## config.mk

```make
export PLATFORM = asap7
export DESIGN_NAME = mux_n_pipe
export DESIGN_NICKNAME = d
export VERILOG_FILES = /design/src/rtl/mux_n_pipe.sv
export SDC_FILE = /design/constraint.sdc
export NUM_CORES = 1
export LEC_CHECK = 0
export BUFFER_PORTS_ARGS = -buffer_cell BUFx2_ASAP7_75t_R
export CORE_MARGIN = 2.5
export CORE_UTILIZATION = 42
export CORNER = TC
export CTS_CLUSTER_SIZE = 10
export DETAILED_ROUTE_END_ITERATION = 12
export GPL_TIMING_DRIVEN = 0
export PLACE_DENSITY = 0.84
export SETUP_SLACK_MARGIN = 20.0
export SLEW_MARGIN = 10
export SYNTH_ARGS = -nofsm -noshare
export SYNTH_HDL_FRONTEND = slang
export SYNTH_SLANG_ARGS = --single-unit
export TNS_END_PERCENT = 20
```

## constraint.sdc

```tcl
# times in ps, capacitances in fF
create_clock -name clk -period 200 [get_ports clk]
set_input_delay 40 -clock clk [delete_from_list [all_inputs] [get_ports clk]]
set_output_delay 40 -clock clk [all_outputs]
set_load 1 [all_outputs]
```

## src/rtl/mux_n_pipe.sv

```systemverilog
// mux_n_pipe: NUM_IN:1 selector of WIDTH-bit lines with a registered output
// stage, valid/ready handshake, flush, and sticky out-of-range select flag.
//
// Optional build macro: MUX_N_PIPE_SKID_EN
//   defined   -> in_ready is registered and a one-entry skid buffer holds
//                one extra transfer while the output is stalled (2 entries).
//   undefined -> in_ready = !out_valid || out_ready, single output register.
//
// Handshake: a transfer on either side happens on a rising edge where the
// producer's valid and the consumer's ready are both 1. valid must not
// depend on ready. While out_valid && !out_ready, out_data and out_valid
// are held unchanged. flush drops everything held and any same-cycle input.
module mux_n_pipe #(
  parameter int WIDTH  = 32,
  parameter int NUM_IN = 4,
  parameter int SEL_W  = $clog2(NUM_IN)
) (
  input  logic                    clk,
  input  logic                    rst,
  input  logic [NUM_IN*WIDTH-1:0] in_lines,
  input  logic [SEL_W-1:0]        in_sel,
  input  logic                    in_valid,
  output logic                    in_ready,
  input  logic                    flush,
  output logic [WIDTH-1:0]        out_data,
  output logic                    out_valid,
  input  logic                    out_ready,
  output logic                    sel_err
);

  logic [WIDTH-1:0] sel_val;
  logic             sel_bad;
  logic             accept;

  // Select the addressed line; an unmatched select yields zero and flags it.
  always_comb begin
    sel_val = '0;
    sel_bad = 1'b1;
    for (int k = 0; k < NUM_IN; k++) begin
      if (in_sel == SEL_W'(k)) begin
        sel_val = in_lines[k*WIDTH +: WIDTH];
        sel_bad = 1'b0;
      end
    end
  end

  // A transfer in the flush cycle is discarded, so it never counts as accepted.
  assign accept = in_valid && in_ready && !flush;

  // Sticky error: set by any accepted out-of-range select, cleared only by rst.
  always_ff @(posedge clk) begin
    if (rst) begin
      sel_err <= 1'b0;
    end else if (accept && sel_bad) begin
      sel_err <= 1'b1;
    end
  end

`ifdef MUX_N_PIPE_SKID_EN

  logic [WIDTH-1:0] skid_data;
  logic             skid_valid;
  logic             in_ready_r;

  // in_ready_r always equals !skid_valid; being a flop it breaks the
  // out_ready -> in_ready path.
  assign in_ready = in_ready_r;

  // Output register plus skid entry: the skid only fills while the output
  // is stalled, and is always drained into the output first so order holds.
  always_ff @(posedge clk) begin
    if (rst) begin
      out_data   <= '0;
      out_valid  <= 1'b0;
      skid_data  <= '0;
      skid_valid <= 1'b0;
      in_ready_r <= 1'b1;
    end else if (flush) begin
      out_valid  <= 1'b0;
      skid_valid <= 1'b0;
      in_ready_r <= 1'b1;
    end else if (!out_valid || out_ready) begin
      if (skid_valid) begin
        // in_ready is low while the skid is full, so no accept can coincide.
        out_data   <= skid_data;
        out_valid  <= 1'b1;
        skid_valid <= 1'b0;
        in_ready_r <= 1'b1;
      end else if (accept) begin
        out_data  <= sel_val;
        out_valid <= 1'b1;
      end else begin
        out_valid <= 1'b0;
      end
    end else if (accept) begin
      skid_data  <= sel_val;
      skid_valid <= 1'b1;
      in_ready_r <= 1'b0;
    end
  end

`else

  // Ready whenever the output register is empty or being drained this cycle.
  assign in_ready = !out_valid || out_ready;

  // Single output register: load on accept, clear valid on drain, else hold.
  always_ff @(posedge clk) begin
    if (rst) begin
      out_data  <= '0;
      out_valid <= 1'b0;
    end else if (flush) begin
      out_valid <= 1'b0;
    end else if (accept) begin
      out_data  <= sel_val;
      out_valid <= 1'b1;
    end else if (out_ready) begin
      out_valid <= 1'b0;
    end
  end

`endif

endmodule

```

==> flow_summary.toml, run 1 <==
[status]
status = "finished with violations"
violations = "setup timing"

[critical_path]
r2r_end = "out_data[2]$_SDFFE_PP0P_"
worstPathRequired_ps = 160
rr_startpoint = "out_valid$_SDFFE_PP0P_"
cp_cell_sequence = "OR2x2, BUFx3"
start_kind = "flop"
slowest_delay_ps = 63
crit_type = "reg -> out"
slowest_stage = "DFFHQNx1"
worstPathArrival_ps = 162
r2r_setup_slack_ps = 3
end_kind = "output port"
cp_num_buf_inv = 1
path_max_fanout = 3
crit_family = "flip-flops"
reg2reg_depth = 5

[yosys]
synth_most_common_cell = "INVx1"
synth-seq-area-share = 0.254
synthCells = 361
synth_top_area_frac = 0.254
syn-mean-instance-area_um2 = 0.105
yosys_most_used_dff = "DFFHQNx1"
yosysWarningCount = 1
ys_async_sr_fraction = 0
ys_ff_latch = 33
yosysUniqueCellTypes = 16
synthesis.area_um2 = 37.9
synth_area_leaders = "DFFHQNx1 25%, OA211x2 20%, NAND2x1 15%"
synth_common_cells = "100 x INVx1, 64 x NAND2x1, 64 x OA211x2"
synth_top_area_cell = "DFFHQNx1"
syn_nets = 496

[placed_design]
dpl.hpwl_um = 1120
port_buffers = 167
gp_congestion = 0.548
placed_area_um2 = 52.3

[cts]
cts_buffers = 5
clockBufferDepth = 2
cts_tree = "done"
cts.clk_slew.worst_paths_ps = 30
cts.sinks = 33
root_buffer = "BUFx2"
htree_levels = 2
clk_latency_ps = 50

[floorplanning]
rows = 34
core_um2 = 86.8
die_area_um2 = 210
chipHeight_um = 14.5
start_util = 0.437
die_w_um = 14.5
io_pins = 170

[pwr]
leakagePower_nw = 51.0
powerDensity_mw_per_mm2 = 9510
vdd_drop_max_v = 0.00299

[detailed_routing]
dr_total_vias = 3691
drcViolationCount = 0
drt_iter0_markers = 111
drtPass1Iterations = 4
avgRoutedWirePerCell_um = 2.14
wl_um = 1300
vias_per_cell = 6.07
ant_nets = 0

[hold_path]
hold_path_class = "in -> reg"
timing.hold.worst.start = "rst"
holdPathStages = 3
min_to = "out_data[7]$_SDFFE_PP0P_"

[finish]
design_area_um2 = 54.8
fillCellCount = 489
utilization = 0.631
drive_above_1_share = 0.513
syn_to_final_growth_pct = 44.6
n_antenna_cell = 0
fin_nets = 675

[global_routing]
grt_pass1_vias = 3675
grt_use_total = 0.0702
grt_pass1_wl_um = 1880
grt_max_degree = 11
gr-total-overflow = 0

[sta]
setup_ws_ps = -1.65
finalCritPeriodShare = 1.01
layout_min_cycle_time_ps = 202
fmax_ghz = 4.96
rsz0062_at_grt = "yes"
setup_viol = 1
worstMarginPinSlew_ps = 37.0
slew_headroom = 0.884
hold_viol = 0
fin_skew_ps = 4.16
slew_viol_final = 0
holdWs_ps = 18.5

[flow_run]
maxCapViolCount = 0
report_power, final:
part	leakage (nW)	internal, W	switching [W]	total [W]
sequential	7.36	0.000210	0.00000862	0.000219
combinational	43.1	0.000118	0.0000820	0.000200
clock	0.546	0.0000395	0.0000627	0.000102
metrics by stage:
| stage | setup TNS (ps) | instances | worst slack, ps | total power, W |
|---|---|---|---|---|
| global placement | -655 | 596 | -24.0 | 0.000411 |
| floorplan | 0 | 361 | 14.1 | 0.000338 |
| finish | -1.65 | 608 | -1.65 | 0.000521 |
| global route | -112 | 608 | -9.67 | 0.000540 |
| detailed placement | -735 | 596 | -27.1 | 0.000414 |
| CTS | -4.91 | 606 | -4.91 | 0.000520 |
cell usage in the layout, fill, tap and decap left out:
master	netlist	layout
AO21x1	1	1
AOI211x1	2	2
BUFx12f	7	11
BUFx2	17	151
BUFx3	2	37
BUFx4f	1	2
BUFx6f	0	5
DFFHQNx1	33	33
INVx1	100	100
NAND2x1	64	64
NOR2x1	1	1
OA211x2	64	64
OA21x2	2	2
OAI21x1	31	31
OR2x2	5	3
OR2x6	0	2
OR3x1	30	30
TIELOx1	1	1
how the worst max path moves through the flow:
stage | endpoint | from | cells after the start | slack [ps]
finish | in_ready | out_valid$_SDFFE_PP0P_ | 2 | -2
global route | in_ready | out_valid$_SDFFE_PP0P_ | 2 | -10
CTS | in_ready | out_valid$_SDFFE_PP0P_ | 2 | -5
detailed placement | out_data[26]$_SDFFE_PP0P_ | in_sel[0] | 6 | -27
global placement | out_data[23]$_SDFFE_PP0P_ | in_sel[0] | 6 | -24
floorplan | out_data[0]$_SDFFE_PP0P_ | out_valid$_SDFFE_PP0P_ | 5 | 14
routing by layer:
metal / wire [um] / track usage / vias up
M1: - / - / 1506
M2: 396 / 0.121 / 1783
M3: 533 / 0.124 / 295
M4: 221 / 0.0556 / 103
M5: 150 / 0.0491 / 4
M6: 0 / 0 / 0
M7: 0 / 0 / -
cell type report:
| type | count | area [um^2] | area share |
|---|---|---|---|
| multi-input cells | 200 | 20.6 | 0.377 |
| repair buffers | 172 | 13.3 | 0.242 |
| flip-flops and latches | 33 | 9.62 | 0.176 |
| inverters | 100 | 4.37 | 0.0799 |
| plain buffers | 27 | 4.27 | 0.0780 |
| well taps | 68 | 1.98 | 0.0362 |
| clock buffers | 7 | 0.554 | 0.0101 |
| tie cells | 1 | 0.0437 | 0.000799 |
worst reg2reg max path: cells and delay by family, from the launching register on:
kind	cells	stage delay, ps
compound gates	2	29
flops	1	63
buf+inv	1	23
simple gates	2	67
registers in the layout, summed over array words and instances (netlist names):
register / cells
out_valid: 1
out_data: 32
cell families (layout without fill, tap and decap cells):
| group | after synthesis | count (layout) | synth area share |
|---|---|---|---|
| other cells | 1 | 1 | 0.00115 |
| simple gates | 100 | 100 | 0.231 |
| compound gates | 100 | 100 | 0.309 |
| flops | 33 | 33 | 0.254 |
| buf+inv | 127 | 306 | 0.204 |
timing repair:
action	4_1_cts	5_1_grt
hold buffers	1	0
endpoints found under the hold margin	2	0
gates cloned	1	1
pin swaps	25	20
gates resized for setup	45	7
setup endpoints to repair	64	64
setup buffers	1	1
No activity file was read; power rests on OpenSTA's default activity.
==> run 2, diff against run 1 <==
PLACE_DENSITY = 0.79   (was 0.84)
==> run 2 against run 1 <==
The flow still finishes with violations (setup timing); die area unchanged; global-route usage increased by 0.13 points; sequential power about the same; combinational power decreased by 2%; first-iteration DRC count decreased by 0.90%; critical path type unchanged; critical endpoint unchanged.
==> flow_summary.toml, run 2 (same netlist as run 1, synthesis figures left out) <==
[pwr]
vdd_drop_max_v = 0.00315
switchingPower_w = 0.000153
p_comb_frac = 0.379
power_w = 0.000518
p_sw_frac = 0.295
p_int_w = 0.000365
powerDensity_mw_per_mm2 = 9560
clkPwrFrac = 0.197
leakagePower_nw = 49.5
p_seq_frac = 0.423

[finish]
fin_nets = 674
top_regs = "out_data: 32 flops, out_valid: 1 flops"
final_common_cell = "BUFx2"
syn_to_final_growth_pct = 43.0
utilization = 0.625
n_antenna_cell = 0
most-common-layout-cells = "151 x BUFx2, 100 x INVx1, 64 x NAND2x1, 64 x OA211x2, 37 x BUFx3"
top_register = "out_data"
drive_above_1_share = 0.512
fillCellCount = 519
largest_register_ffs = 32

[floorplanning]
rows = 34
die_area_um2 = 210
io_pins = 170
core_um2 = 86.8
die_w_um = 14.5
start_util = 0.437
chipHeight_um = 14.5

[cts]
clk_latency_ps = 50
htree_levels = 2
cts.clk_slew.worst_paths_ps = 31
root_buffer = "BUFx2"
cts_tree = "done"
cts_buffers = 5
cts.sinks = 33
clockBufferDepth = 2
cts_setup_buffers = 0

[critical_path]
crit_path_end = "in_ready"
worstPathRequired_ps = 160
slowest_delay_ps = 65
slowest_stage = "DFFHQNx1"
r2r_end = "out_data[22]$_SDFFE_PP0P_"
crit_type = "reg -> out"
worstPathArrival_ps = 164
path_max_fanout = 3
r2r_setup_slack_ps = -4
start_kind = "flop"
cp_cell_sequence = "OR2x2, BUFx3"
end_kind = "output port"
setup.worst_path.start = "out_valid$_SDFFE_PP0P_"
reg2reg_depth = 5
rr_startpoint = "out_valid$_SDFFE_PP0P_"

[hold_path]
hold_path_class = "in -> reg"

[placed_design]
dpl.hpwl_um = 1120
port_buffers = 167
gp_congestion = 0.544

[global_routing]
grt_pass1_vias = 3632
grt_use_total = 0.0715
gr-total-overflow = 0
grt_max_degree = 11
grt_pass1_wl_um = 1920

[sta]
slew_headroom = 0.884
worstMarginPinSlew_ps = 37.0
setup_viol = 26
hold_viol = 0
fin_skew_ps = 4.83
finalCritPeriodShare = 1.02
slew_viol_final = 0
rsz0062_at_grt = "yes"
layout_min_cycle_time_ps = 204
fmax_ghz = 4.90
setup_ws_ps = -4.27

[flow_run]
maxCapViolCount = 0

[detailed_routing]
wl_um = 1290
drt_iter0_markers = 110
m3_length_um = 514
wl_m2_um = 403
drtPass1Iterations = 4
wl_m4_um = 218
avgRoutedWirePerCell_um = 2.13
ant_nets = 0
dr_total_vias = 3645
drcViolationCount = 0
vias_per_cell = 6.00

[status]
violations = "setup timing"
status = "finished with violations"
[run 2: how the worst min path moves through the flow]
| stage | start | endpoint | slack, ps | cells past startpoint |
|---|---|---|---|---|
| floorplan | rst | out_data[7]$_SDFFE_PP0P_ | 36 | 1 |
| global placement | out_data[25]$_SDFFE_PP0P_ | out_data[25]$_SDFFE_PP0P_ | 51 | 1 |
| detailed placement | out_data[25]$_SDFFE_PP0P_ | out_data[25]$_SDFFE_PP0P_ | 52 | 1 |
| CTS | rst | out_data[7]$_SDFFE_PP0P_ | 14 | 3 |
| global route | rst | out_data[7]$_SDFFE_PP0P_ | 14 | 3 |
| finish | rst | out_data[7]$_SDFFE_PP0P_ | 16 | 3 |
[run 2: layout make-up]
cell class,instances,area [um^2],share of cell area
clock buffers,7,0.554,0.0102
multi-input cells,200,20.6,0.379
plain buffers,27,3.92,0.0724
tie cells,1,0.0437,0.000807
repair buffers,171,13.1,0.242
flip-flops and latches,33,9.62,0.178
well taps,68,1.98,0.0366
inverters,100,4.37,0.0807
[run 2: stage by stage]
stage               hold slack [ps]  instances  worst slack, ps  TNS, ps  cell area [um^2]
floorplan                      35.7        361             14.1        0              38.1
global placement               51.1        596            -24.4     -662              52.3
detailed placement             51.6        596            -24.9     -690              52.3
CTS                            14.2        605            -6.69    -51.7              53.6
global route                   14.2        607            -13.0     -318              54.2
finish                         16.0        607            -4.27    -56.3              54.2
[run 2: power by group through the flow]
stage	logic (W)	clock network, W	registers [W]
after floorplan	0.000112	0	0.000227
after detailed placement	0.000186	0	0.000228
after global routing	0.000207	0.000112	0.000220
after global placement	0.000184	0	0.000227
after CTS	0.000193	0.000104	0.000219
final	0.000196	0.000102	0.000219
[run 2: worst max-delay path: cells and delay by family, from the launching register on]
| family | cells | cell delay (ps) |
|---|---|---|
| simple gates | 1 | 30 |
| buf+inv | 1 | 19 |
| flops | 1 | 65 |
[run 2: what timing repair did]
| action | 4_1_cts | 5_1_grt |
|---|---|---|
| endpoints found under the hold margin | 2 | 0 |
| resized for setup | 39 | 10 |
| endpoints found under the setup margin | 64 | 64 |
| hold buffers | 1 | 0 |
| pin swaps | 6 | 5 |
| gates cloned | 1 | 2 |
[run 2: metal layers]
metal  up-vias  global-route usage  share of wire
M1        1504                   -              -
M2        1768               0.124           0.31
M3         277               0.123           0.40
M4          96              0.0602           0.17
M5           0              0.0509           0.12
M6           0                   0              0
M7           -                   0              0
==> run 3, diff against run 2 <==
ABC_AREA = 1   (was default)
CORE_UTILIZATION = 44   (was 42)
==> run 3 against run 2 <==
The run still ends with setup timing unresolved; non-clock buffer count rose by 16; total power increased by 17%; first-iteration DRC count is 39% lower; die area increased by 8.8%; global-route usage rose by 1.0 points; sequential power is essentially flat; utilization rose by 2.6 points; hold slack got worse by 7.0 ps; clock power grew 40%; register-to-register slack got worse by 7 ps; clock-buffer cell count increased by 1; worst setup slack worse by 13 ps; largest cell class unchanged.
==> flow_summary.toml, run 3 <==
[status]
status = "finished with violations"
violations = "setup timing"

[yosys]
synth_top_area_frac = 0.214
synth_most_common_cell = "NOR2x1"
yosys_most_used_dff = "DFFHQNx1"
synthCells = 394
ys_async_sr_fraction = 0
yosysUniqueCellTypes = 20
syn_nets = 529
syn-mean-instance-area_um2 = 0.114
synthesis.area_um2 = 45.1
synth_common_cells = "59 x NOR2x1, 54 x NAND2x1, 53 x AND3x1"
synth_area_leaders = "DFFHQNx1 21%, NAND3x1 15%, NOR2x1 11%"
synth-seq-area-share = 0.214
ys_ff_latch = 33
synth_top_area_cell = "DFFHQNx1"
yosysWarningCount = 1

[critical_path]
cp.depth = 3
crit_type = "reg -> out"
slowest_stage = "DFFHQNx1"
crit_family = "flip-flops"
reg2reg_depth = 6
cp_num_buf_inv = 2
start_kind = "flop"
worstPathArrival_ps = 178
end_kind = "output port"
cp_cell_sequence = "NOR2x2, INVx2, BUFx3"
slowest_delay_ps = 68
worstPathRequired_ps = 160
path_max_fanout = 4

[cts]
cts.clk_slew.worst_paths_ps = 35
cts_buffers = 5
cts_tree = "done"
htree_levels = 2
cts.sinks = 33
root_buffer = "BUFx2"
hold_buffers = 0
clk_latency_ps = 53
clockBufferDepth = 2

[finish]
final_common_cell = "BUFx2"
top_regs = "out_data: 32 flops, out_valid: 1 flops"
largest_register_ffs = 32
top_register = "out_data"
fin_nets = 718
n_antenna_cell = 0
fillCellCount = 587
syn_to_final_growth_pct = 40.9
final_cells = 656
most-common-layout-cells = "160 x BUFx2, 59 x NOR2x1, 54 x NAND2x1, 53 x AND3x1, 48 x BUFx3"
drive_above_1_share = 0.421
utilization = 0.650

[sta]
setup_ws_ps = -17.6
setup_viol = 33
hold_viol = 0
slew_headroom = 0.744
tns_ps = -231
layout_min_cycle_time_ps = 218
finalCritPeriodShare = 1.09
fmax_ghz = 4.60
fin_skew_ps = 5.28
rsz0062_at_grt = "yes"
worstMarginPinSlew_ps = 81.9
slew_viol_final = 0
holdWs_ps = 9.02

[hold_path]
hold_path_class = "in -> reg"
holdPathStages = 3

[floorplanning]
rows = 36
chipHeight_um = 15.1
start_util = 0.462
core_um2 = 97.6
io_pins = 170
die_w_um = 15.1
die_area_um2 = 229

[detailed_routing]
m3_length_um = 633
ant_nets = 0
wl_um = 1610
drt_iter0_markers = 67
top_layer = "M5"
vias_per_cell = 6.46
dr_total_vias = 4235
wl_m2_um = 505
wl_m4_um = 241
drcViolationCount = 0
drtPass1Iterations = 2
avgRoutedWirePerCell_um = 2.46

[pwr]
p_comb_frac = 0.408
switchingPower_w = 0.000207
leakagePower_nw = 54.0
p_int_w = 0.000398
clkPwrFrac = 0.236
powerDensity_mw_per_mm2 = 9530
p_seq_frac = 0.356
vdd_drop_max_v = 0.00358
p_sw_frac = 0.342

[flow_run]
maxCapViolCount = 0

[global_routing]
grt_pass1_vias = 4212
grt_max_degree = 11
grt_use_total = 0.0820
gr-total-overflow = 0
grt_pass1_wl_um = 2300

[placed_design]
pre_cts_slack_ps = -30.4
gp_congestion = 0.557
dpl.hpwl_um = 1330
port_buffers = 168
dp.cells = 634
==> run 3: cell types whose count changed after synthesis, moves of 6 or more <==
cell / delta
OR3x1: -30
NOR2x1: +58
BUFx2: +6
AOI21x1: +32
NAND3x1: +43
AND3x1: +53
OA211x2: -64
NAND2x1: -10
BUFx12f: -6
INVx1: -62
==> run 3: cells by family after synthesis <==
| group | share of synthesized area |
|---|---|
| buffers and inverters | 0.100 |
| AO/OA/AOI/OAI | 0.191 |
| other | 0.000971 |
| AND/OR/NAND/NOR | 0.495 |
| flip-flops | 0.214 |
==> run 3: through the flow <==
stage,area (um^2),power [W]
4_1_cts,62.9,0.000603
3_5_place_dp,59.6,0.000451
3_3_place_gp,59.6,0.000448
5_1_grt,63.5,0.000623
2_1_floorplan,45.2,0.000366
6_report,63.5,0.000605
==> run 3: metal layers <==
layer / GRT usage / vias up
M2: 0.147 / 2169
M3: 0.136 / 289
M5: 0.0707 / 0
M7: 0 / -
M1: - / 1658
M4: 0.0574 / 119
M6: 0 / 0
==> run 3: tightest hold or removal path: cells and delay by family <==
kind	cells	cell delay [ps]
buffers and inverters	1	15
AOI/OAI and AO/OA	2	26
==> run 3: final timing paths <==
check                       startpoint                        end  slack (ps)
max reg2reg     out_valid$_SDFFE_PP0P_  out_data[13]$_SDFFE_PP0P_         -12
min                       in_lines[22]  out_data[22]$_SDFFE_PP0P_           9
min reg2reg  out_data[28]$_SDFFE_PP0P_  out_data[28]$_SDFFE_PP0P_          66
max             out_valid$_SDFFE_PP0P_                   in_ready         -18
==> run 3: cell type report <==
cell class,count,area (um^2),share of cell area
multi-input cells,288,30.9,0.487
repair buffers,182,14.6,0.230
flip-flops and latches,33,9.62,0.152
plain buffers,32,3.38,0.0533
well taps,72,2.10,0.0331
inverters,40,2.03,0.0319
clock buffers,8,0.846,0.0133
tie cells,1,0.0437,0.000689
==> run 3: power by group through the flow <==
stage	clock network, W	logic, W	registers, W
final	0.000143	0.000247	0.000216
after global routing	0.000149	0.000259	0.000216
after CTS	0.000143	0.000246	0.000214
after detailed placement	0	0.000228	0.000223
after global placement	0	0.000226	0.000223
after floorplan	0	0.000144	0.000222
==> run 3: what timing repair did <==
| item | in CTS | in global routing |
|---|---|---|
| setup buffers | 8 | 2 |
| resized for setup | 52 | 15 |
| gates cloned | 3 | 1 |
| pin swaps | 9 | 7 |
| endpoints found under the setup margin | 65 | 66 |
